File: src/rtl/ulx3s_pll_reset_sequencer.sv
//------------------------------------------------------------------------------
// Module : ulx3s_pll_reset_sequencer
// Brief  : ULX3S PLL lock supervisor with staggered per-domain reset release.
// Rev    : 1.0 - initial release
//------------------------------------------------------------------------------
`default_nettype none

module ulx3s_pll_reset_sequencer #(
  parameter int NCHAN       = 4,
  parameter int LOCK_STABLE = 1024,
  parameter int STAGGER     = 16,
  parameter int TIMEOUT     = 65536,
  parameter int KICK_LEN    = 8
) (
  input  logic             clkin,
  input  logic             resetn,
  input  logic             pll_locked,
  input  logic             sw_reset,
  output logic             pll_rst,
  output logic [NCHAN-1:0] chan_rstn,
  output logic             ready,
  output logic [7:0]       relock_count,
  output logic [7:0]       kick_count
);

  localparam int C_STAB_W = $clog2(LOCK_STABLE) + 1;
  localparam int C_TO_W   = $clog2(TIMEOUT) + 1;
  localparam int C_STEP_W = $clog2(NCHAN * STAGGER) + 1;
  localparam int C_KICK_W = $clog2(KICK_LEN) + 1;

  localparam logic [C_STAB_W-1:0] C_STAB_LAST = C_STAB_W'(LOCK_STABLE - 1);
  localparam logic [C_TO_W-1:0]   C_TO_LAST   = C_TO_W'(TIMEOUT - 1);
  localparam logic [C_KICK_W-1:0] C_KICK_LAST = C_KICK_W'(KICK_LEN - 1);

  typedef enum logic [2:0] {
    S_WAIT_LOCK = 3'd0,
    S_STABLE    = 3'd1,
    S_RELEASE   = 3'd2,
    S_RUN       = 3'd3,
    S_KICK      = 3'd4
  } state_t;

  state_t              r_state;
  logic                r_sync1;
  logic                r_lk;
  logic [C_STAB_W-1:0] r_scnt;
  logic [C_TO_W-1:0]   r_tcnt;
  logic [C_STEP_W-1:0] r_step;
  logic [C_KICK_W-1:0] r_kcnt;
  logic                r_pll_rst;
  logic [NCHAN-1:0]    r_chan;
  logic                r_ready;
  logic [7:0]          r_relock_count;
  logic [7:0]          r_kick_count;

  logic [C_STEP_W-1:0] w_step_next;
  logic [NCHAN-1:0]    w_chan_due;
  logic                w_timeout;

  assign w_step_next = r_step + C_STEP_W'(1);
  assign w_timeout   = (r_tcnt == C_TO_LAST);

  // Channel i becomes due once the release step reaches (i+1)*STAGGER.
  for (genvar i = 0; i < NCHAN; i++) begin : g_chan
    localparam logic [C_STEP_W-1:0] C_AT = C_STEP_W'((i + 1) * STAGGER);
    assign w_chan_due[i] = (w_step_next >= C_AT);
  end

  always_ff @(posedge clkin or negedge resetn) begin
    if (!resetn) begin
      r_state        <= S_WAIT_LOCK;
      r_sync1        <= 1'b0;
      r_lk           <= 1'b0;
      r_scnt         <= '0;
      r_tcnt         <= '0;
      r_step         <= '0;
      r_kcnt         <= '0;
      r_pll_rst      <= 1'b0;
      r_chan         <= '0;
      r_ready        <= 1'b0;
      r_relock_count <= '0;
      r_kick_count   <= '0;
    end else begin
      r_sync1 <= pll_locked;
      r_lk    <= r_sync1;
      case (r_state)
        S_WAIT_LOCK, S_STABLE: begin
          r_chan  <= '0;
          r_ready <= 1'b0;
          if (w_timeout) begin
            r_state      <= S_KICK;
            r_pll_rst    <= 1'b1;
            r_kcnt       <= '0;
            r_kick_count <= r_kick_count + {7'd0, (r_kick_count != 8'hFF)};
          end else begin
            r_tcnt <= r_tcnt + C_TO_W'(1);
            if (r_state == S_WAIT_LOCK) begin
              if (r_lk) begin
                r_state <= S_STABLE;
                r_scnt  <= '0;
              end
            end else if (!r_lk) begin
              r_state <= S_WAIT_LOCK;
            end else if (r_scnt == C_STAB_LAST) begin
              r_state <= S_RELEASE;
              r_step  <= '0;
              r_tcnt  <= '0;
            end else begin
              r_scnt <= r_scnt + C_STAB_W'(1);
            end
          end
        end
        S_RELEASE, S_RUN: begin
          // Lock loss takes priority over a software restart.
          if (!r_lk) begin
            r_state        <= S_WAIT_LOCK;
            r_chan         <= '0;
            r_ready        <= 1'b0;
            r_tcnt         <= '0;
            r_relock_count <= r_relock_count + {7'd0, (r_relock_count != 8'hFF)};
          end else if (sw_reset) begin
            r_state <= S_RELEASE;
            r_step  <= '0;
            r_chan  <= '0;
            r_ready <= 1'b0;
          end else if (r_state == S_RELEASE) begin
            r_step <= w_step_next;
            r_chan <= r_chan | w_chan_due;
            if (w_chan_due[NCHAN-1]) begin
              r_state <= S_RUN;
              r_ready <= 1'b1;
            end
          end
        end
        S_KICK: begin
          if (r_kcnt == C_KICK_LAST) begin
            r_state   <= S_WAIT_LOCK;
            r_pll_rst <= 1'b0;
            r_tcnt    <= '0;
          end else begin
            r_kcnt <= r_kcnt + C_KICK_W'(1);
          end
        end
        default: begin
          r_state   <= S_WAIT_LOCK;
          r_pll_rst <= 1'b0;
          r_chan    <= '0;
          r_ready   <= 1'b0;
        end
      endcase
    end
  end

  assign pll_rst      = r_pll_rst;
  assign chan_rstn    = r_chan;
  assign ready        = r_ready;
  assign relock_count = r_relock_count;
  assign kick_count   = r_kick_count;

endmodule

`default_nettype wire

File: config.mk
export PLATFORM = asap7
export DESIGN_NAME = ulx3s_pll_reset_sequencer
export DESIGN_NICKNAME = d
export VERILOG_FILES = /design/src/rtl/ulx3s_pll_reset_sequencer.sv
export SDC_FILE = /design/constraint.sdc
export NUM_CORES = 1
export LEC_CHECK = 0
export BUFFER_PORTS_ARGS = -buffer_cell BUFx2_ASAP7_75t_R
export CAP_MARGIN = 20
export CORE_AREA = 2.5 2.5 17.3 17.5
export CORNER = WC
export CTS_BUF_LIST = BUFx4_ASAP7_75t_R BUFx8_ASAP7_75t_R BUFx16f_ASAP7_75t_R
export CTS_CLUSTER_SIZE = 16
export DETAILED_ROUTE_END_ITERATION = 8
export DIE_AREA = 0 0 19.8 20
export MAX_ROUTING_LAYER = M5
export PLACE_DENSITY = 0.51
export SETUP_SLACK_MARGIN = 2.0
export SLEW_MARGIN = 40
export SYNTH_ARGS = -nofsm -noshare
export SYNTH_HDL_FRONTEND = slang
export SYNTH_SLANG_ARGS = --single-unit
File: constraint.sdc
# times in ps, capacitances in fF
create_clock -name clkin -period 670 [get_ports clkin]
set_clock_uncertainty 20 [all_clocks]
set_input_delay 134 -clock clkin [delete_from_list [all_inputs] [get_ports clkin]]
set_output_delay 134 -clock clkin [all_outputs]
set_load 3 [all_outputs]
After elaboration in Yosys (flattened, before gate mapping):

Cells that the tools add are included.

* $add $sub $neg: 6
* order comparisons: 4
* eq/ne operators: 24
* mux-type cells: 45
* bitwise gates (word level): 5
* reduce and logical (&&, ||, !) cells: 16

Operators with widths (number)
* $mux 17: 6
* $pmux 17 s3: 1
* $mux 7: 7
* $mux 11: 4
* $mux 3: 10
* $mux 4: 5
* $ne 2x2->1 const B: 10
* $add 17x1->17 const B: 1
* $eq 17x16->1 const B: 1
* $add 8x1->8: 2
* $ne 8x8->1 const B: 2
* $pmux 4 s2: 2
* $ge 7x6->1 const B: 2
* $pmux 7 s2: 1
* $ne 4x4->1 const B: 3
* $add 11x1->11 const B: 1
* $eq 11x10->1 const B: 1
* $pmux 3 s3: 1
* $reduce_and 3->1: 3
* $reduce_and 4->1: 2
* $add 7x1->7 const B: 1
* $ge 7x5->1 const B: 1
* $ge 7x7->1 const B: 1
* $reduce_and 7->1: 1
* 18 further kinds: 31

* register bits: 66
* input bits: 4
* output and inout port bits: 22
* logic and storage cells: 112

Logic depth before layout (Yosys ltp):

Gate-level depths: netlist of the first run.

* depth in word-level cells: 7
* mapped depth: 8
* gate-level depth less buffers: 6

Worst setup path before layout of the first run:

No wires, ideal clock.

* path kind: register -> register
* start: register r_tcnt[2]
* end: register r_kick_count[6], in the netlist kick_count[6]
* setup time: 38.7 ps
* data arrival time: 528.6 ps
* required time: 611.3 ps
* path slack: 82.7 ps
* stages on the path, launching flop included: 8
* buffers on the path: 1
* clock period less this slack: 587.3 ps
* path through: DFFASRHQNx1 -> OR5x2 -> OR4x1 -> OR3x2 -> OR3x1 -> BUFx6f -> OR4x1 -> XNOR2x1

* longest elaborated chain between the ends: 2

RTL lines
* start: declaration: line 47 `logic [C_TO_W-1:0] r_tcnt;`
* start signal: assignment: line 96 `r_tcnt <= r_tcnt + C_TO_W'(1);`
* $eq 17x16->1: line 61 `assign w_timeout = (r_tcnt == C_TO_LAST);`
* $reduce_and 2->1 (no source line)
* end signal: assignment: line 94 `r_kick_count <= r_kick_count + {7'd0, (r_kick_count != 8'hFF)};`
* end: declaration: line 54 `logic [7:0] r_kick_count;`

No other way between the ends.
A chain may end at the register's enable or synchronous reset.

Worst setup path after layout of the first run:

* start: register r_tcnt[3]
* end: register r_kick_count[6], in the netlist kick_count[6]

The elaborated chain is that of the path after synthesis.

==> impl_metrics.json, run 1 <==
{
  "cp_common_cell": "OR4x1",
  "drive_gt1_share_pct": 25.8,
  "die_y_um": 20,
  "maxSlewViolCount": 0,
  "grt_pass1_vias": 3464,
  "worstSetupEndpointType": "flop",
  "ir_drop_mv": 0.923,
  "synth-seq-cells": 66,
  "track_usage_pct": 4.13,
  "wl_per_cell_um": 1.74,
  "start_util_pct": 25.0,
  "coreArea_sq_um": 215,
  "worstPathRequired_ps": 715,
  "dp_cells": 566,
  "cts_setup_buffers": 0,
  "crit_arrival_ps": 656,
  "clockBufferDepth": 2,
  "synth_commonest_cells": "DFFASRHQNx1 (66), INVx1 (47), AO21x1 (35)",
  "synth_area_sq_um": 53.7,
  "maxCapViolations": 0,
  "synth.area.top_cells": "DFFASRHQNx1 (47%), AO21x1 (5.7%), OA21x2 (5.1%)",
  "critical_path.cell_chain": "OR5x2 > OR4x1 > OR3x2 > OR3x1 > OR4x1 > XNOR2x1",
  "p_leak_nw": 645,
  "setup-violations-final": 0,
  "synth_top_cell_by_area": "DFFASRHQNx1",
  "r2r_start": "r_tcnt[3]",
  "pwr_density_cell_nw_per_um2": 4020,
  "crit_slowest_cell": "DFFASRHQNx1",
  "cts_made_buffers": 9,
  "drtAntennaViolNets": 0,
  "tightest_slew_ps": 139,
  "die-area_sq_um": 396,
  "crit_buf_inv": 0,
  "hold_viol": 0,
  "min_path_type": "in -> async",
  "syn_inst": 375,
  "cts_tree": "done",
  "numPortBuffers": 25,
  "ys.flop_type": "DFFASRHQNx1",
  "post_cts_resized": 0,
  "drc_errors": 0,
  "r2r-end": "kick_count[6]",
  "ioPinCount": 26,
  "synthToLayoutAreaGrowth_pct": 17.0,
  "rows": 54,
  "path_clk_slew_ps": 36,
  "insertion_delay_ps": 93,
  "fin_nets": 475,
  "routed_wl_mm": 1.01,
  "regToRegSetupSlack_ps": 58,
  "worstSetupPathType": "reg -> reg",
  "path_max_fanout": 8,
  "layoutNonFillerInstCount": 584,
  "dr_total_vias": 3688,
  "dp_hpwl_um": 731,
  "cts_hold_buf": 0,
  "fin_tns_setup_ps": 0,
  "synth.most_common_cell": "DFFASRHQNx1",
  "diodes": 0,
  "synth_area_per_cell_sq_um": 0.143,
  "rsz0062_at_grt": "false",
  "cp_top_family": "simple AND/OR/NAND/NOR gates",
  "min_period_ps": 612,
  "grt_pass1_wl_mm": 1.67,
  "synth_top_area_share_pct": 46.6,
  "grt_max_degree": 52,
  "cts_root_buf": "BUFx4",
  "finalCritPeriodShare_pct": 91.3,
  "cp-start-kind": "flop",
  "yosysWarnings": 1,
  "vias_per_cell": 6.32,
  "dr.first_iter.drc_count": 68,
  "synth.distinct_cells": 40,
  "ctsHtreeMaxLevel": 3,
  "cts.sinks": 66,
  "async_reset_ff_share_pct": 100,
  "fmax_mhz": 1640,
  "fp.dieW_um": 19.8,
  "status": "completed",
  "place.gp.congestion": 0.556,
  "slowest_delay_ps": 118,
  "dr.pass1.iters": 3,
  "yosysSeqAreaShare_pct": 46.6,
  "relSlewSlack_pct": 56.6,
  "worstRegToRegCells": 6,
  "grt-ovfl-total": 0
}
==> flip-flops by register name (all words and copies together) (netlist names), 3 cells and up <==
| name | count |
|---|---|
| r_tcnt | 17 |
| kick_count | 8 |
| relock_count | 8 |
| r_scnt | 11 |
| r_state | 3 |
| r_step | 7 |
| r_kcnt | 4 |
| chan_rstn | 4 |
==> worst max path at each step <==
stage / cells past startpoint / slack [ps] / end / start
after floorplan: 7 / 83 / kick_count[6] / r_tcnt[2]
after global placement: 6 / 63 / kick_count[6] / r_tcnt[3]
after detailed placement: 6 / 59 / kick_count[6] / r_tcnt[3]
after CTS: 6 / 57 / kick_count[6] / r_tcnt[3]
after global routing: 6 / 40 / kick_count[6] / r_tcnt[3]
final: 6 / 58 / kick_count[6] / r_tcnt[3]
==> per-stage QoR <==
step           utilization [%]  total power (W)  hold slack [ps]  instance area (sq um)  worst slack, ps
2_1_floorplan                -         0.000182             47.2                   56.6             82.7
3_5_place_dp              28.3         0.000196             49.7                   60.9             58.8
6_report                  29.2         0.000253             18.5                   62.8             58.5
4_1_cts                   29.0         0.000254             14.9                   62.3             57.2
3_3_place_gp              28.3         0.000195             47.9                   60.8             63.2
5_1_grt                   29.2         0.000265             9.54                   62.8             40.3
==> power breakdown <==
part	switching [W]	internal, W
Combinational	0.0000512	0.0000466
Sequential	0.0000159	0.0000808
Clock	0.0000353	0.0000224
Total	0.000102	0.000150
==> layout make-up <==
cell class                 count  area, sq um
fill                         979          152
multi-input combinational    247         25.4
sequential                    66         25.0
tap                          108         3.15
timing repair buffer          34         2.90
tie                           66         2.89
inverter                      47         2.06
clock buffer                   9        0.919
clock inverter                 7        0.539
==> layer usage <==
| layer | GRT usage [%] | vias to the layer above | wire length [um] |
|---|---|---|---|
| M4 | 1.26 | 32 | 57 |
| M3 | 6.22 | 124 | 512 |
| M2 | 7.13 | 2112 | 421 |
| M1 | - | 1420 | - |
| M7 | - | - | 0 |
| M5 | 0.834 | 0 | 21 |
| M6 | - | 0 | 0 |
==> logic make-up after synthesis <==
kind of cell           synth area share [%]
XOR/XNOR                               3.07
other                                0.0814
flip-flops                             46.6
buffers and inverters                  6.13
AO/OA/AOI/OAI                          20.9
AND/OR/NAND/NOR                        23.3
==> cells in the final DEF, fill, tap and decap left out, types with 2 or more instances in the layout <==
| cell | count |
|---|---|
| AND2x2 | 13 |
| AND5x1 | 2 |
| BUFx4 | 10 |
| TIEHIx1 | 66 |
| OR5x2 | 3 |
| INVx1 | 47 |
| AOI21x1 | 5 |
| INVx3 | 2 |
| AND3x1 | 14 |
| NAND2x1 | 19 |
| BUFx12f | 2 |
| AND4x1 | 5 |
| NOR2x1 | 19 |
| OAI21x1 | 21 |
| BUFx2 | 30 |
| OR4x2 | 4 |
| OR3x1 | 21 |
| NAND3x1 | 2 |
| AO21x1 | 35 |
| OR2x2 | 13 |
| INVx4 | 2 |
| OAI22x1 | 3 |
| XNOR2x1 | 3 |
| AO32x1 | 5 |
| OA21x2 | 27 |
| OR4x1 | 14 |
| XNOR2x2 | 6 |
| INVx2 | 2 |
| DFFASRHQNx1 | 66 |
No activity file was read; power rests on OpenSTA's default activity.
==> run 2: changes to the inputs <==
Settings changed: BUFFER_PORTS_ARGS -buffer_cell BUFx2_ASAP7_75t_R to default, DONT_BUFFER_PORTS from default to 1, PLACE_DENSITY 0.51 to 0.49, RECOVER_POWER from default to 50.
==> impl_metrics.json, run 2 (synthesis gave the netlist of run 1 again) <==
{
  "path_clk_slew_ps": 32,
  "status": "complete, but fails checks",
  "regMostFlops": "r_tcnt",
  "layout_common_cells": "DFFASRHQNx1 (66), TIEHIx1 (66), INVx1 (47), AO21x1 (35), OA21x2 (27)",
  "hold_start": "pll_locked",
  "tightest_slew_ps": 455,
  "worstRegToRegCells": 6,
  "grt_max_degree": 67,
  "p_leak_nw": 590,
  "dp_hpwl_um": 726,
  "fill_cells": 985,
  "ctsHtreeMaxLevel": 3,
  "fmax_mhz": 1680,
  "ioPinCount": 26,
  "hold_depth": 1,
  "layoutNonFillerInstCount": 556,
  "fp.dieW_um": 19.8,
  "pre_cts_slack_ps": 74.6,
  "cts_tree": "done",
  "crit_arrival_ps": 636,
  "wl_m3_um": 487,
  "start_util_pct": 25.0,
  "die-area_sq_um": 396,
  "worst_hold_path.endpoint": "r_sync1",
  "setup_slack_ps": 74.5,
  "r2r-end": "kick_count[6]",
  "routed_wl_mm": 1.01,
  "m4_length_um": 62,
  "numPortBuffers": 0,
  "cts_made_buffers": 9,
  "rows": 54,
  "dp_cells": 539,
  "largest_reg_flops": 17,
  "coreArea_sq_um": 215,
  "multiInputGateArea_sq_um": 25.4,
  "cp_common_cell": "OR4x1",
  "path_max_fanout": 8,
  "regArea_sq_um": 25.0,
  "clockBufferDepth": 2,
  "top_layer": "M5",
  "worstPathRequired_ps": 710,
  "violations": "slew limit",
  "track_usage_pct": 4.08,
  "slowest_delay_ps": 121,
  "worstSetupEndpointType": "flop",
  "wl_m2_um": 431,
  "drc_errors": 0,
  "drive_gt1_share_pct": 21.2,
  "grt-ovfl-total": 0,
  "relSlewSlack_pct": -42.1,
  "cts_root_buf": "BUFx4",
  "fin_util_pct": 28.2,
  "pwr_density_cell_nw_per_um2": 4160,
  "critical_path.cell_chain": "OR5x2 > OR4x1 > OR3x2 > OR3x1 > OR4x1 > XNOR2x1",
  "r2r_start": "r_tcnt[2]",
  "crit_slowest_cell": "DFFASRHQNx1",
  "setup-violations-final": 0,
  "dr.pass1.iters": 4,
  "fin_tns_setup_ps": 0,
  "worstSetupPathType": "reg -> reg",
  "vias_per_cell": 6.34,
  "drtAntennaViolNets": 0,
  "dr_total_vias": 3527,
  "total_power_w": 0.000252,
  "cp-start-kind": "flop",
  "place.gp.congestion": 0.547,
  "die_y_um": 20,
  "rsz0062_at_grt": "false",
  "regToRegSetupSlack_ps": 75,
  "dr.first_iter.drc_count": 78,
  "startpoint": "r_tcnt[2]",
  "fin_nets": 448,
  "min_period_ps": 595,
  "ir_drop_mv": 0.968,
  "maxSlewViolCount": 67,
  "maxCapViolations": 0,
  "cts.sinks": 66,
  "diodes": 0,
  "grt_pass1_wl_mm": 1.61,
  "hold_viol": 0,
  "grt_pass1_vias": 3162,
  "insertion_delay_ps": 91,
  "wl_per_cell_um": 1.82,
  "min_path_type": "in -> reg",
  "finalCritPeriodShare_pct": 88.9,
  "reg.largest.list": "r_tcnt x17, r_scnt x11",
  "synthToLayoutAreaGrowth_pct": 12.8
}
[run 2: cell count changes in the layout (fill, tap and decap cells not counted)]
cell | before | now
INVx4 | 2 | 0
BUFx2 | 30 | 7
BUFx8 | 0 | 2
BUFx12f | 2 | 0
BUFx3 | 1 | 0
INVx5 | 1 | 0
BUFx4 | 10 | 11
INVx2 | 2 | 0
[run 2: worst max-delay path: cells and delay by family (launching register included)]
family | cells | cell delay, ps
and+or+nand+nor | 5 | 403
DFF | 1 | 121
xor gates and xnor gates | 1 | 20
[run 2: area by class of cell]
type	count	area share [%]
Tap cell	108	5.20
Timing Repair Buffer	7	0.842
Tie cell	66	4.76
Multi-Input combinational cell	247	41.9
Inverter	47	3.39
Clock inverter	2	0.241
Sequential cell	66	41.3
Clock buffer	13	2.43
[run 2: worst max path at each step]
| stage | slack, ps | cells after the start | to |
|---|---|---|---|
| after global placement | 81 | 6 | kick_count[6] |
| after CTS | 72 | 6 | kick_count[6] |
| after global routing | 57 | 6 | kick_count[6] |
| after detailed placement | 75 | 6 | kick_count[6] |
| after floorplan | 83 | 7 | kick_count[6] |
| final | 75 | 6 | kick_count[6] |
[run 2: where the power goes]
part,leakage [nW],switching [W],internal (W)
clock network,26.9,0.0000313,0.0000317
logic,435,0.0000482,0.0000423
registers,128,0.0000174,0.0000809
[run 2: metal layers]
| metal | track usage (%) | vias to the layer above |
|---|---|---|
| M3 | 5.85 | 120 |
| M5 | 0.933 | 0 |
| M4 | 1.33 | 25 |
| M6 | - | 0 |
| M1 | - | 1363 |
| M2 | 7.21 | 2019 |
| M7 | - | - |
[run 2: stage by stage]
step,cell area [sq um],hold slack (ps)
2_1_floorplan,56.6,47.2
3_3_place_gp,58.8,48.7
3_5_place_dp,58.8,49.1
4_1_cts,60.7,14.7
5_1_grt,60.6,10.1
6_report,60.6,20.7
[run 2: repair_timing]
| item | 4_1_cts | 5_1_grt |
|---|---|---|
| hold buffers | 2 | 0 |
| setup buffers | 0 | 0 |
| endpoints found under the hold margin | 67 | 0 |
==> run 3: changes to the inputs <==
Settings changed: ABC_AREA from default to 1, CORE_AREA 2.5 2.5 17.3 17.5 to 2.5 2.5 17.9 18.1, DIE_AREA 0 0 19.8 20 to 0 0 20.4 20.6.
==> impl_metrics.json, run 3 <==
{
  "status": "complete, but fails checks",
  "violations": "slew limit",
  "synth.area.top_cells": "DFFASRHQNx1 (43%), NOR2x1 (7.2%), NAND2x1 (7.0%)",
  "hold_viol": 0,
  "clockBufferDepth": 2,
  "relSlewSlack_pct": -45.1,
  "path_max_fanout": 7,
  "slowest_delay_ps": 119,
  "final_common_cell": "INVx1",
  "regArea_sq_um": 25.0,
  "p_comb_share_pct": 41.8,
  "cts_hold_buf": 2,
  "dr.pass1.iters": 2,
  "synthAdderAreaFrac_pct": 0,
  "p_leak_nw": 613,
  "start_util_pct": 24.7,
  "multiInputGateArea_sq_um": 28.7,
  "ir_drop_mv": 0.957,
  "setup-violations-final": 0,
  "coreArea_sq_um": 236,
  "routed_wl_um": 971,
  "insertion_delay_ps": 93,
  "ioPinCount": 26,
  "cts.sinks": 66,
  "cts_root_buf": "BUFx4",
  "pwr_density_cell_nw_per_um2": 4200,
  "reg.largest.list": "r_tcnt x17, r_scnt x11",
  "synth_top_cell_by_area": "DFFASRHQNx1",
  "min_period_ps": 572,
  "fmax_mhz": 1750,
  "regMostFlops": "r_tcnt",
  "synth_area_sq_um": 58.3,
  "synth_top_area_share_pct": 42.9,
  "layout_common_cells": "INVx1 (71), DFFASRHQNx1 (66), TIEHIx1 (66), NOR2x1 (48), NAND2x1 (47)",
  "final_area_sq_um": 65.3,
  "cts_setup_buffers": 0,
  "grt-ovfl-total": 0,
  "setup_slack_ps": 98.1,
  "drc_errors": 0,
  "synth_compound_area_share_pct": 17.4,
  "fill_cells": 1087,
  "min_path_type": "in -> reg",
  "power.share.sequential_pct": 36.4,
  "clockPowerShare_pct": 21.8,
  "crit_arrival_ps": 615,
  "worstSetupPathType": "reg -> reg",
  "cts_made_buffers": 9,
  "synth_comb_area_leader": "simple AND/OR/NAND/NOR gates",
  "dr_total_vias": 3461,
  "grt_pass1_wl_mm": 1.65,
  "maxSlewViolCount": 67,
  "async_reset_ff_share_pct": 100,
  "dr.first_iter.drc_count": 49,
  "wl_per_cell_um": 1.60,
  "synth_commonest_cells": "INVx1 (71), DFFASRHQNx1 (66), NOR2x1 (48)",
  "synth-simple-area-share_pct": 24.1,
  "maxCapViolations": 0,
  "pre_cts_slack_ps": 100,
  "dp_hpwl_um": 745,
  "p_switching_w": 0.000120,
  "synth_area_per_cell_sq_um": 0.140,
  "fin_tns_setup_ps": 0,
  "crit_slowest_cell": "DFFASRHQNx1",
  "grt_pass1_vias": 3446,
  "grt_max_degree": 67,
  "tightest_slew_ps": 464,
  "intPower_w": 0.000154,
  "cp-start-kind": "flop",
  "place_area_sq_um": 63.5,
  "synth-xor-area-share_pct": 7.70,
  "rows": 57,
  "path_clk_slew_ps": 35,
  "synth.most_common_cell": "INVx1",
  "drive_gt1_share_pct": 18.8,
  "worstSetupEndpointType": "flop",
  "syn_inst": 416,
  "synth.distinct_cells": 32,
  "synthToLayoutAreaGrowth_pct": 11.9,
  "rsz0062_at_grt": "false",
  "worstPathRequired_ps": 713,
  "swShare_pct": 43.6,
  "drtAntennaViolNets": 0,
  "die-area_sq_um": 420,
  "fp.dieW_um": 20.4,
  "fin_nets": 493,
  "cts_tree": "done",
  "track_usage_pct": 3.89,
  "yosysSeqAreaShare_pct": 42.9,
  "numPortBuffers": 0,
  "die_y_um": 20.6,
  "finalCritPeriodShare_pct": 85.4,
  "yosysWarnings": 1,
  "vias_per_cell": 5.69,
  "critical_path.cell_chain": "NOR2x2 > NAND2x2 > NOR2x2 > NAND3x2 > NOR2x1 > BUFx2 > NOR2x1 > INVx2 > NAND2x1 > AND2x2",
  "ys.flop_type": "DFFASRHQNx1",
  "ctsHtreeMaxLevel": 3,
  "synth-seq-cells": 66,
  "diodes": 0,
  "largest_reg_flops": 17,
  "place.gp.congestion": 0.538
}
run 3: cell count changes in the layout (fill, tap and decap cells not counted), moves of 5 or more:
cell	change
XOR2x2	+24
OAI21x1	+8
OA21x2	-13
AOI21x1	+13
AO32x1	-5
INVx1	+24
OR2x2	-12
NAND2x1	+28
NOR2x1	+29
AO21x1	-19
AND4x1	-5
OR4x1	-13
OR3x1	-13
run 3: final timing paths:
kind | start | endpoint | slack (ps) | depth (start not counted)
setup / recovery | r_tcnt[0] | r_kcnt[3] | 98 | 10
hold / removal | pll_locked | r_sync1 | 17 | 1
setup reg to reg | r_tcnt[0] | r_kcnt[3] | 98 | 10
hold reg to reg | r_sync1 | r_lk | 49 | 1
max in group asynchronous | resetn | r_scnt[4] | 414 | 1
min in group asynchronous | resetn | r_tcnt[1] | 127 | 1
run 3: cell type report:
type / count / area share (%)
Inverter: 73 / 4.93
Tap cell: 114 / 5.09
Clock inverter: 6 / 0.781
Tie cell: 66 / 4.42
Clock buffer: 10 / 1.56
Sequential cell: 66 / 38.3
Timing Repair Buffer: 7 / 0.938
Multi-Input combinational cell: 266 / 44.0
run 3: kinds of logic (layout without fill, tap and decap cells):
group / after synthesis / count (layout)
AOI/OAI and AO/OA: 90 / 90
xor gates and xnor gates: 28 / 28
and+or+nand+nor: 148 / 148
buffers and inverters: 83 / 96
DFF: 66 / 66
other: 1 / 66
run 3: power groups by stage:
stage / sequential [W] / combinational, W / clock [W]
after floorplan: 0.0000997 / 0.000115 / 0
after global placement: 0.000102 / 0.000113 / 0
after detailed placement: 0.000102 / 0.000114 / 0
after CTS: 0.000100 / 0.000116 / 0.0000617
after global routing: 0.000102 / 0.000123 / 0.0000650
final: 0.0000999 / 0.000115 / 0.0000597
run 3: metrics by stage:
step,std cells,util (%),total power (W),hold WS (ps)
detailed placement,588,26.9,0.000215,49.3
floorplan,481,-,0.000215,47.2
CTS,606,27.6,0.000278,13.4
global route,608,27.7,0.000289,7.18
finish,608,27.7,0.000274,17.4
global placement,588,26.9,0.000214,48.3
run 3: routing by layer:
metal | track usage (%) | wire, um | share of wire, %
M4 | 1.43 | 65 | 6.7
M5 | 0.833 | 21 | 2.2
M7 | - | 0 | 0
M6 | - | 0 | 0
M3 | 6.17 | 501 | 52
M2 | 6.07 | 383 | 39
run 3: worst max-delay path, delay by kind of cell, from the launching register on:
kind                   cells  cell delay [ps]
and+or+nand+nor            8              314
DFF                        1              119
buffers and inverters      2               84
